<file path="src/rtl/sum_accumulator_pkg.sv">
// rtl/sum_accumulator_pkg.sv - shared types and constants for the block accumulator
package sum_accumulator_pkg;

   // Width of one adder-stage result: {cout, sum[7:0]}
   localparam int SAMPLE_W = 9;

   typedef enum logic {
      ACCUM = 1'b0,
      HOLD  = 1'b1
   } state_t;

   // Ceiling log2, usable in parameter expressions
   function automatic int clog2(input int value);
      int r;
      r = 0;
      while ((1 << r) < value) begin
         r = r + 1;
      end
      return r;
   endfunction

endpackage

</file>
<file path="src/rtl/sum_accumulator_if.sv">
// rtl/sum_accumulator_if.sv - sample input and block result handshake bundle
interface sum_accumulator_if
   import sum_accumulator_pkg::*;
#(
   parameter int N_SAMPLES = 16
);
   localparam int LOG2_N = clog2(N_SAMPLES);
   localparam int ACC_W  = SAMPLE_W + LOG2_N;

   logic                clear;
   logic                in_valid;
   logic                in_ready;
   logic [7:0]          in_sum;
   logic                in_cout;
   logic                out_valid;
   logic                out_ready;
   logic [ACC_W-1:0]    out_total;
   logic [SAMPLE_W-1:0] out_mean;
   logic [7:0]          out_count;

   // Producer/consumer side (drives samples, takes results)
   modport master (
      output clear, in_valid, in_sum, in_cout, out_ready,
      input  in_ready, out_valid, out_total, out_mean, out_count
   );

   // Accumulator side
   modport slave (
      input  clear, in_valid, in_sum, in_cout, out_ready,
      output in_ready, out_valid, out_total, out_mean, out_count
   );

endinterface

</file>
<file path="src/rtl/sum_accumulator.sv">
// rtl/sum_accumulator.sv - accumulates N adder results into block total and mean
module sum_accumulator
   import sum_accumulator_pkg::*;
#(
   parameter int N_SAMPLES = 16
) (
   input  logic               clk,
   input  logic               rst_n,
   sum_accumulator_if.slave   bus
);

   localparam int LOG2_N = clog2(N_SAMPLES);
   localparam int ACC_W  = SAMPLE_W + LOG2_N;
   localparam logic [LOG2_N-1:0] IDX_LAST = LOG2_N'(N_SAMPLES - 1);

   state_t              state_q;
   state_t              state_d;
   logic [ACC_W-1:0]    acc_q;
   logic [LOG2_N-1:0]   idx_q;
   logic [SAMPLE_W-1:0] sample;
   logic [ACC_W-1:0]    acc_sum;
   logic                accept;
   logic                last;

   assign sample  = {bus.in_cout, bus.in_sum};
   assign acc_sum = acc_q + ACC_W'(sample);
   assign accept  = bus.in_valid && (state_q == ACCUM);
   assign last    = (idx_q == IDX_LAST);

   // Handshake flags come from registered state only
   assign bus.in_ready  = (state_q == ACCUM);
   assign bus.out_valid = (state_q == HOLD);

   // State register
   always_ff @(posedge clk or negedge rst_n) begin
      if (!rst_n) begin
         state_q <= ACCUM;
      end else begin
         state_q <= state_d;
      end
   end

   // Next state: clear wins, Nth accept enters HOLD, output handshake leaves it
   always_comb begin
      state_d = state_q;
      if (bus.clear) begin
         state_d = ACCUM;
      end else begin
         case (state_q)
            ACCUM:   if (accept && last) state_d = HOLD;
            HOLD:    if (bus.out_ready)  state_d = ACCUM;
            default: state_d = ACCUM;
         endcase
      end
   end

   // Datapath: running sum, sample index, and held block results
   always_ff @(posedge clk or negedge rst_n) begin
      if (!rst_n) begin
         acc_q         <= '0;
         idx_q         <= '0;
         bus.out_total <= '0;
         bus.out_mean  <= '0;
         bus.out_count <= '0;
      end else if (bus.clear) begin
         acc_q <= '0;
         idx_q <= '0;
      end else if (accept) begin
         if (last) begin
            bus.out_total <= acc_sum;
            bus.out_mean  <= acc_sum[ACC_W-1 -: SAMPLE_W];
            bus.out_count <= bus.out_count + 8'd1;
            acc_q         <= '0;
            idx_q         <= '0;
         end else begin
            acc_q <= acc_sum;
            idx_q <= idx_q + 1'b1;
         end
      end
   end

endmodule

</file>
<file path="src/flat_wrapper.sv">
// flat-port wrapper written by rule: the top's interface ports become plain ports
module sum_accumulator_flat import sum_accumulator_pkg::*;
#(
   parameter int N_SAMPLES = 16
)
  (clk, rst_n, bus_clear, bus_in_valid, bus_in_sum, bus_in_cout, bus_out_ready, bus_in_ready, bus_out_valid, bus_out_total, bus_out_mean, bus_out_count);
  sum_accumulator_if #(.N_SAMPLES(N_SAMPLES)) bus_i ();
  input  logic clk;
  input  logic rst_n;
  input wire logic [$bits(bus_i.clear)-1:0] bus_clear;
  input wire logic [$bits(bus_i.in_valid)-1:0] bus_in_valid;
  input wire logic [$bits(bus_i.in_sum)-1:0] bus_in_sum;
  input wire logic [$bits(bus_i.in_cout)-1:0] bus_in_cout;
  input wire logic [$bits(bus_i.out_ready)-1:0] bus_out_ready;
  output wire logic [$bits(bus_i.in_ready)-1:0] bus_in_ready;
  output wire logic [$bits(bus_i.out_valid)-1:0] bus_out_valid;
  output wire logic [$bits(bus_i.out_total)-1:0] bus_out_total;
  output wire logic [$bits(bus_i.out_mean)-1:0] bus_out_mean;
  output wire logic [$bits(bus_i.out_count)-1:0] bus_out_count;
  assign bus_i.clear = bus_clear;
  assign bus_i.in_valid = bus_in_valid;
  assign bus_i.in_sum = bus_in_sum;
  assign bus_i.in_cout = bus_in_cout;
  assign bus_i.out_ready = bus_out_ready;
  assign bus_in_ready = bus_i.in_ready;
  assign bus_out_valid = bus_i.out_valid;
  assign bus_out_total = bus_i.out_total;
  assign bus_out_mean = bus_i.out_mean;
  assign bus_out_count = bus_i.out_count;
  sum_accumulator #(.N_SAMPLES(N_SAMPLES)) u_core (.clk(clk), .rst_n(rst_n), .bus(bus_i));
endmodule
</file>
<file path="config.mk">
export PLATFORM = ihp-sg13g2
export DESIGN_NAME = sum_accumulator_flat
export DESIGN_NICKNAME = d
export VERILOG_FILES = /design/src/rtl/sum_accumulator_pkg.sv /design/src/rtl/sum_accumulator_if.sv /design/src/rtl/sum_accumulator.sv /design/src/flat_wrapper.sv
export SDC_FILE = /design/constraint.sdc
export NUM_CORES = 1
export LEC_CHECK = 0
export BUFFER_PORTS_ARGS = -buffer_cell sg13g2_buf_2
export CAP_MARGIN = 20
export CORE_UTILIZATION = 60
export DETAILED_ROUTE_END_ITERATION = 7
export PLACE_DENSITY_LB_ADDON = 0.12
export SLEW_MARGIN = 20
export SYNTH_ARGS = -nofsm -noshare
export SYNTH_HDL_FRONTEND = slang
export SYNTH_SLANG_ARGS = --single-unit
</file>
<file path="constraint.sdc">
create_clock -name clk -period 4.2 [get_ports clk]
set_input_delay 0.84 -clock clk [delete_from_list [all_inputs] [get_ports clk]]
set_output_delay 0.84 -clock clk [all_outputs]
set_load 0.02 [all_outputs]
</file>
==> results_dict.tcl, run 1 <==
set metrics [dict create \
    hold_ws_ns 0.2943 \
    pwr_density_cell_nw_per_um2 176.2 \
    cts_root_buf "buf_4" \
    worstPathArrival_ns 2.06 \
    grt-ovfl-total 0 \
    power_mw 0.7985 \
    reg2regPathDepth 6 \
    path_max_fanout 8 \
    drive_above_1_share_pct 18.52 \
    gp_congestion 0.4798 \
    hpwl_mm 5.500 \
    detail_route.wl_per_cell_um 23.31 \
    worstMarginPinSlew_ns 0.3463 \
    slew_headroom_pct 86.19 \
    path_class "input pin to register" \
    vias 1819 \
    ys_top_cells_by_area "dfrbpq_1, xnor2_1, nor2_1" \
    grt_antenna_before_repair 0 \
    crit_top_cell "buf_1" \
    dr.first_iter.drc_count 70 \
    placementRows 21 \
    cts_tree "done" \
    cts_resized 0 \
    hold_viol_final 0 \
    drc 0 \
    nWellTaps 0 \
    numCtsBuffers 9 \
    fin_util_pct 70.39 \
    ff_latch_area_um2 1911 \
    clock_sinks 39 \
    postCtsSetupBuffers 0 \
    end_kind "register" \
    clock_power_share_pct 19.9 \
    grt_usage_pct 7.243 \
    multi_input_area_um2 1940 \
    min_to "u_core.bus.out_count[7]" \
    grt_pass1_vias 1826 \
    synth.largest_area_cell "dfrbpq_1" \
    cts_max_level 3 \
    synth_nets 258 \
    worstHoldStart "u_core.bus.out_count[7]" \
    hold_path_class "register to register" \
    die_h_um 116.7 \
    numPortBuffers 45 \
    rsz0062_at_grt "false" \
    grt_pass1_wl_mm 11.28 \
    num_antenna_cells 0 \
    post-route-period-util_pct 46.72 \
    first_pass_iters 4 \
    yosys_warnings 1 \
    max_stage_delay_ns 0.24 \
    grt_max_degree 9 \
    hold_depth 1 \
    start_kind "input pin" \
    start_util_pct 62.16 \
    io_pins 46 \
    dp_cells 287 \
    p_sw_mw 0.1510 \
    die_area_um2 13610 \
    synth-main-ff-cell "dfrbpq_1" \
    peakVddDrop_mv 0.8592 \
    synth_top_area_share_pct 47.74 \
    p_seq_share_pct 67.3 \
    avgSynthCellArea_um2 16.40 \
    maxCapViolations 0 \
    yosysSeqAreaShare_pct 47.74 \
    placed_area_um2 4396 \
    cts_hold_buf 0 \
    design_area_um2 4532 \
    timing.final.ws_setup_ns 2.238 \
    finalNonFillerCells 297 \
    clock_latency_ns 0.22 \
    slowest_stage "nor4_2" \
    path_cells "buf_2 > nand2b_1 > nor4_2 > buf_1 > buf_1 > buf_1 > mux2_1" \
    drv_slew 0 \
    netlist_area_um2 4003 \
    fillers 329 \
    skew_ns 0.007864 \
    synth_cell_types 24 \
    area_delta_synth_final_pct 13.24 \
    pre_cts_ws_ns 2.016 \
    finalSetupViolations 0 \
    outcome "finished, final reports clean" \
    fin_setup_tns_ns 0 \
    path_clk_slew_ns 0.04 \
    die_x_um 116.7 \
    period_minus_slack_ns 1.962 \
    fmax_mhz 509.7 \
    finalNetCount 312 \
    p_int_mw 0.6474 \
    drtAntennaViolNets 0 \
    timing.reg2reg.setup_slack_ns 2.68 \
    cp.required_ns 4.30 \
    p_sw_share_pct 18.91 \
    rr_endpoint "u_core.bus.out_total[8]" \
    synth_seq_cells 39 \
    drv_fanout 0 \
    synth.most_common_cell "dfrbpq_1" \
    p_leak_nw 139.8 \
    synthTopCellsByCount "dfrbpq_1, nor2_1, xnor2_1" \
    clock_tree.buffer_depth 2 \
    viasPerCell 6.125 \
    wl_mm 6.923 \
    core_area_um2 6439 \
    syn_inst 244 \
    reg2reg_from "u_core.bus.out_valid" \
    pwr-share-comb_pct 12.7 \
]
layout make-up:
class | count | share of cell area, %
timing repair buffer | 58 | 11.09
inverter | 8 | 0.9608
clock buffer | 9 | 2.882
clock inverter | 1 | 0.1201
sequential | 39 | 42.15
multi-input combinational | 182 | 42.79
worst max path at each step:
| stage | startpoint | end | slack (ns) |
|---|---|---|---|
| 2_1_floorplan | bus_clear | u_core.bus.out_count[7] | 2.17 |
| 3_3_place_gp | bus_in_valid | u_core.bus.out_total[8] | 2.07 |
| 3_5_place_dp | bus_in_valid | u_core.bus.out_total[8] | 2.02 |
| 4_1_cts | bus_in_valid | u_core.bus.out_total[8] | 2.25 |
| 5_1_grt | bus_in_valid | u_core.bus.out_total[8] | 2.14 |
| 6_report | bus_in_valid | u_core.bus.out_total[8] | 2.24 |
placed cells by master, fill, tap and decap left out, types with 3 or more instances in the layout:
master | netlist | final
xnor2_1 | 20 | 20
nand3_1 | 6 | 6
or2_1 | 5 | 5
a21oi_1 | 13 | 13
mux2_1 | 9 | 9
buf_4 | 0 | 9
dfrbpq_1 | 39 | 39
a22oi_1 | 6 | 6
buf_1 | 15 | 13
nor3_1 | 9 | 9
xor2_1 | 13 | 13
buf_2 | 0 | 45
a221oi_1 | 4 | 4
and2_1 | 6 | 6
nor2_1 | 32 | 32
nand2b_1 | 9 | 9
inv_1 | 8 | 9
nor4_1 | 3 | 3
nand2_1 | 13 | 13
o21ai_1 | 14 | 14
nor2b_1 | 4 | 4
a21o_1 | 10 | 10
routing by layer:
layer,wire length (µm),global-route usage (%),up-vias
Metal1,-,-,963
Metal2,3806,19.57,821
Metal3,2938,10.60,35
Metal4,177,0.03508,0
Metal5,0,0,-
worst max-delay path: cells and delay by family:
family	cells	cell delay [ns]
muxes	1	0.19
buffers and inverters	4	0.67
and+or+nand+nor	2	0.36
flip-flops by register name, indices dropped and copies added, names as in the netlist:
| name | cells |
|---|---|
| u_core.bus.out_valid | 1 |
| u_core.bus.out_total | 13 |
| u_core.acc_q | 13 |
| u_core.idx_q | 4 |
| u_core.bus.out_count | 8 |
cell families (layout without fill, tap and decap cells):
logic type | Yosys count | in the layout | share of synthesized area [%]
AOI/OAI and AO/OA | 47 | 47 | 12.37
DFF | 39 | 39 | 47.74
buffers and inverters | 23 | 76 | 3.808
xor gates and xnor gates | 33 | 33 | 11.97
and+or+nand+nor | 93 | 93 | 20.04
muxes | 9 | 9 | 4.080
power by group through the flow:
stage | Combinational, mW | Clock [mW] | Sequential [mW]
final | 0.102 | 0.159 | 0.538
after global routing | 0.113 | 0.174 | 0.539
after CTS | 0.102 | 0.164 | 0.537
after detailed placement | 0.102 | 0 | 0.543
after global placement | 0.0998 | 0 | 0.543
after floorplan | 0.0674 | 0 | 0.543
Note: power is estimated with default switching activity, not from simulation.
==> run 2, diff against run 1 <==
Settings changed: CORE_UTILIZATION 60 to 50.
Clock period 4.2 ns to 1.69 ns, I/O delays scaled along.
==> run 2 against run 1 <==
Final cell count increased by 0.67%. Worst hold slack got worse by 0.016 ns. Sequential share of layout area decreased by 0.17 points. Sequential cell count stayed put. Design area rose by 0.40%. Die area up 14%. Worst setup slack worse by 2.0 ns. Largest cell class unchanged. Clock-buffer cell count unchanged. Register-to-register slack got worse by 2.4 ns. Combinational power grew 150%. Power increased by 150%. Critical path type is now register to register.
==> results_dict.tcl, run 2 (synthesis results as in run 1) <==
set metrics [dict create \
    clock_power_share_pct 20.2 \
    numPortBuffers 45 \
    max_stage_delay_ns 0.25 \
    numCtsBuffers 9 \
    vias 1792 \
    min_to "u_core.bus.out_count[7]" \
    rr_endpoint "u_core.bus.out_total[10]" \
    fmax_mhz 688.3 \
    start_kind "register" \
    mostFrequentLayoutCell "buf_2" \
    grt_pass1_vias 1837 \
    num_antenna_cells 0 \
    hold_path_class "register to register" \
    gp_congestion 0.4726 \
    path_cells "nor2_1 > nor3_1 > nor3_1 > o21ai_1 > buf_1 > nand3_1 > xnor2_1 > a21oi_1" \
    detail_route.wl_per_cell_um 23.64 \
    largestRegisters "u_core.acc_q x13, u_core.bus.out_total x13, u_core.bus.out_count x8" \
    peakVddDrop_mv 2.734 \
    dr.first_iter.drc_count 64 \
    pre_cts_ws_ns 0.07796 \
    nWellTaps 0 \
    area_delta_synth_final_pct 13.69 \
    slew_headroom_pct 86.55 \
    skew_ns 0.007117 \
    drv_slew 0 \
    drv_fanout 0 \
    clock_tree.buffer_depth 2 \
    start_util_pct 51.84 \
    hold_viol_final 0 \
    drtAntennaViolNets 0 \
    clock_sinks 39 \
    drive_above_1_share_pct 19.06 \
    reg2regPathDepth 8 \
    pwr-share-comb_pct 12.7 \
    drc 0 \
    cts_hold_buf 0 \
    fillers 433 \
    die_h_um 124.5 \
    power_mw 1.990 \
    maxCapViolations 0 \
    worstHoldStart "u_core.bus.out_count[7]" \
    first_pass_iters 4 \
    reg2reg_from "u_core.acc_q[5]" \
    cts_root_buf "buf_4" \
    cp_top_family "simple AND/OR/NAND/NOR gates" \
    grt_max_degree 9 \
    p_int_mw 1.611 \
    path_max_fanout 5 \
    cts_max_level 3 \
    outcome "finished, final reports clean" \
    p_sw_share_pct 19.05 \
    io_pins 46 \
    end_kind "register" \
    cts_tree "done" \
    cts_resized 0 \
    path_clk_slew_ns 0.04 \
    core_area_um2 7720 \
    worstPathArrival_ns 1.55 \
    grt-ovfl-total 0 \
    ff_latch_area_um2 1911 \
    timing.final.ws_setup_ns 0.2372 \
    finalSetupViolations 0 \
    p_leak_nw 216.9 \
    grt_pass1_wl_mm 11.33 \
    path_class "register to register" \
    multi_input_area_um2 1940 \
    worstMarginPinSlew_ns 0.3373 \
    crit_buf_inv 1 \
    pwr_density_cell_nw_per_um2 437.4 \
    postCtsSetupBuffers 0 \
    hpwl_mm 5.529 \
    rsz0062_at_grt "false" \
    final_cell_mix "buf_2, dfrbpq_1, nor2_1, xnor2_1, o21ai_1" \
    crit_top_cell "nor3_1" \
    grt_antenna_before_repair 0 \
    slowest_stage "dfrbpq_1" \
    finalNetCount 314 \
    hold_depth 1 \
    period_minus_slack_ns 1.453 \
    cp.required_ns 1.79 \
    grt_usage_pct 6.475 \
    die_x_um 124.5 \
    timing.reg2reg.setup_slack_ns 0.24 \
    clock_latency_ns 0.23 \
    placementRows 23 \
    die_area_um2 15490 \
    post-route-period-util_pct 85.96 \
    p_seq_share_pct 67.1 \
    fin_setup_tns_ns 0 \
    p_sw_mw 0.3791 \
    wl_mm 7.069 \
    viasPerCell 5.993 \
]
==> run 2: how the worst max path moves through the flow <==
stage	startpoint	end	slack, ns	depth (start not counted)
after floorplan	bus_clear	u_core.bus.out_count[7]	0.16	7
after CTS	u_core.bus.out_valid	u_core.bus.out_total[8]	0.23	6
after detailed placement	bus_in_valid	u_core.bus.out_total[8]	0.08	7
after global placement	bus_in_valid	u_core.bus.out_total[8]	0.10	7
final	u_core.acc_q[5]	u_core.bus.out_total[10]	0.24	8
after global routing	u_core.acc_q[2]	u_core.bus.out_total[10]	0.09	8
==> run 2: through the flow <==
stage | instance area, µm² | cells | util, % | hold slack [ns]
floorplan | 4003 | 244 | - | 0.3084
finish | 4551 | 299 | 58.94 | 0.2782
CTS | 4551 | 299 | 58.94 | 0.2828
global route | 4551 | 299 | 58.94 | 0.2918
detailed placement | 4414 | 289 | 57.18 | 0.2719
global placement | 4414 | 289 | 57.18 | 0.2696
==> run 2: metal layers <==
layer   GRT usage, %  wire, µm  vias to the layer above
Metal5             0         0                        -
Metal2         16.90      3868                      804
Metal4             0       102                        0
Metal1             -         -                      967
Metal3         9.891      3097                       21
==> run 2: layout make-up <==
class / count / share of cell area [%]
Inverter: 8 / 0.9569
Sequential cell: 39 / 41.99
Timing Repair Buffer: 60 / 11.44
Clock buffer: 9 / 2.871
Multi-Input combinational cell: 182 / 42.62
Clock inverter: 1 / 0.1196
==> run 2: power groups by stage <==
stage	Combinational (mW)	Sequential [mW]	Clock [mW]
floorplan	0.168	1.35	0
global placement	0.253	1.35	0
detailed placement	0.254	1.35	0
CTS	0.256	1.34	0.412
global route	0.282	1.34	0.446
finish	0.253	1.34	0.402
==> run 3, diff against run 2 <==
==> constraint.sdc (replaced) <==
create_clock -name clk -period 1.69 [get_ports clk]
set_input_delay 0.169 -clock clk [delete_from_list [all_inputs] [get_ports clk]]
set_output_delay 0.169 -clock clk [all_outputs]
set_load 0.02 [all_outputs]
==> run 3 against run 2 <==
Clock-buffer cell count is the same. Final cell count is 0.67% lower. First-iteration DRC count grew 16%. Largest cell class unchanged. Global-route usage fell by 0.20 points. Largest power group unchanged.
==> results_dict.tcl, run 3 (synthesis results as in run 1) <==
set metrics [dict create \
    multi_input_area_um2 1940 \
    grt_max_degree 9 \
    grt_pass1_vias 1817 \
    cts_max_level 3 \
    clock_sinks 39 \
    path_max_fanout 7 \
    detail_route.wl_per_cell_um 23.43 \
    end_kind "register" \
    grt_pass1_wl_mm 11.01 \
    finalNetCount 312 \
    cts_tree "done" \
    start_util_pct 51.84 \
    dp_cells 287 \
    io_pins 46 \
    finalNonFillerCells 297 \
    slowest_stage "dfrbpq_1" \
    nWellTaps 0 \
    postCtsSetupBuffers 0 \
    hold_depth 3 \
    reg2reg_from "u_core.acc_q[2]" \
    cts_hold_buf 0 \
    rr_endpoint "u_core.acc_q[12]" \
    placementRows 23 \
    final_cell_mix "buf_2, dfrbpq_1, nor2_1, xnor2_1, o21ai_1" \
    drtAntennaViolNets 0 \
    outcome "finished, final reports clean" \
    maxCapViolations 0 \
    grt-ovfl-total 0 \
    timing.reg2reg.setup_slack_ns 0.21 \
    area_delta_synth_final_pct 13.28 \
    cts_root_buf "buf_4" \
    drv_slew 0 \
    period_minus_slack_ns 1.484 \
    numPortBuffers 45 \
    clock_tree.buffer_depth 2 \
    mostFrequentLayoutCell "buf_2" \
    drv_fanout 0 \
    start_kind "register" \
    pwr_density_cell_nw_per_um2 438.5 \
    fin_util_pct 58.73 \
    vias 1760 \
    wl_mm 6.960 \
    drc 0 \
    drive_above_1_share_pct 18.86 \
    viasPerCell 5.926 \
    finalSetupViolations 0 \
    core_area_um2 7720 \
    die_area_um2 15490 \
    rsz0062_at_grt "false" \
    cts_resized 0 \
    hpwl_mm 5.399 \
    fmax_mhz 673.6 \
    reg2regPathDepth 7 \
    largestRegisters "u_core.acc_q x13, u_core.bus.out_total x13, u_core.bus.out_count x8" \
    wl_metal3_mm 3.140 \
    numCtsBuffers 9 \
    max_stage_delay_ns 0.26 \
    path_clk_slew_ns 0.04 \
    worstMarginPinSlew_ns 0.3580 \
    min_to "u_core.bus.out_valid" \
    peakVddDrop_mv 3.206 \
    cp_top_family "simple AND/OR/NAND/NOR gates" \
    die_h_um 124.5 \
    slew_headroom_pct 85.72 \
    worstPathArrival_ns 1.59 \
    hold_viol_final 0 \
    dr_wl_metal4_um 48 \
    ff_latch_area_um2 1911 \
    path_cells "nor2_1 > nor4_1 > o21ai_1 > o21ai_1 > nand3_1 > nor4_1 > a21o_1" \
    worstHoldStart "bus_out_ready" \
    skew_ns 0.007782 \
    cp.required_ns 1.80 \
    post-route-period-util_pct 87.84 \
    fin_setup_tns_ns 0 \
    wl_metal2_mm 3.770 \
    first_pass_iters 4 \
    grt_antenna_before_repair 0 \
    p_leak_nw 218.6 \
    gp_congestion 0.4771 \
    clock_latency_ns 0.22 \
    dr.first_iter.drc_count 74 \
    crit_buf_inv 0 \
    path_class "register to register" \
    die_x_um 124.5 \
    hold_path_class "input pin to register" \
    fillers 434 \
    num_antenna_cells 0 \
    grt_usage_pct 6.272 \
]
==> run 3: cell count changes in the layout (fill, tap and decap cells not counted) <==
cell and delta:
buf_1 -1, buf_2 -1
==> run 3: area by class of cell <==
class | count | area share, %
Clock buffer | 9 | 2.881
Inverter | 8 | 0.9604
Timing Repair Buffer | 58 | 11.12
Multi-Input combinational cell | 182 | 42.78
Sequential cell | 39 | 42.14
Clock inverter | 1 | 0.1200
==> run 3: tightest hold or removal path, delay by kind of cell <==
kind	cells	cell delay (ns)
buffers and inverters	1	0.05
AND/OR/NAND/NOR	2	0.12
==> run 3: per-stage QoR <==
stage | area [µm²] | power (mW) | worst slack [ns] | hold WS, ns
4_1_cts | 4534 | 2.001 | 0.2273 | 0.1493
2_1_floorplan | 4003 | 1.516 | 0.2561 | 0.2660
6_report | 4534 | 1.988 | 0.2055 | 0.1562
3_5_place_dp | 4398 | 1.603 | 0.2405 | 0.2724
3_3_place_gp | 4398 | 1.601 | 0.2521 | 0.2683
5_1_grt | 4534 | 2.063 | 0.07482 | 0.1396
==> run 3: where the power goes <==
| part | switching, mW | internal (mW) |
|---|---|---|
| combinational | 0.141 | 0.112 |
| sequential | 0.0345 | 1.30 |
| clock | 0.204 | 0.197 |
==> run 3: how the worst max path moves through the flow <==
stage | slack [ns] | cells after the start | start | end
after CTS | 0.23 | 7 | u_core.acc_q[5] | u_core.acc_q[12]
after global placement | 0.25 | 8 | bus_in_sum[0] | u_core.bus.out_total[6]
after detailed placement | 0.24 | 7 | u_core.acc_q[2] | u_core.acc_q[12]
after floorplan | 0.26 | 7 | u_core.bus.out_valid | u_core.bus.out_count[7]
final | 0.21 | 7 | u_core.acc_q[2] | u_core.acc_q[12]
after global routing | 0.07 | 7 | u_core.acc_q[5] | u_core.acc_q[12]
==> run 3: per-layer routing <==
layer / vias up / part of all wire, % / track usage [%]
Metal1: 958 / - / -
Metal2: 790 / 54 / 15.87
Metal3: 12 / 45 / 9.959
Metal4: 0 / 0.69 / 0
Metal5: - / 0 / 0
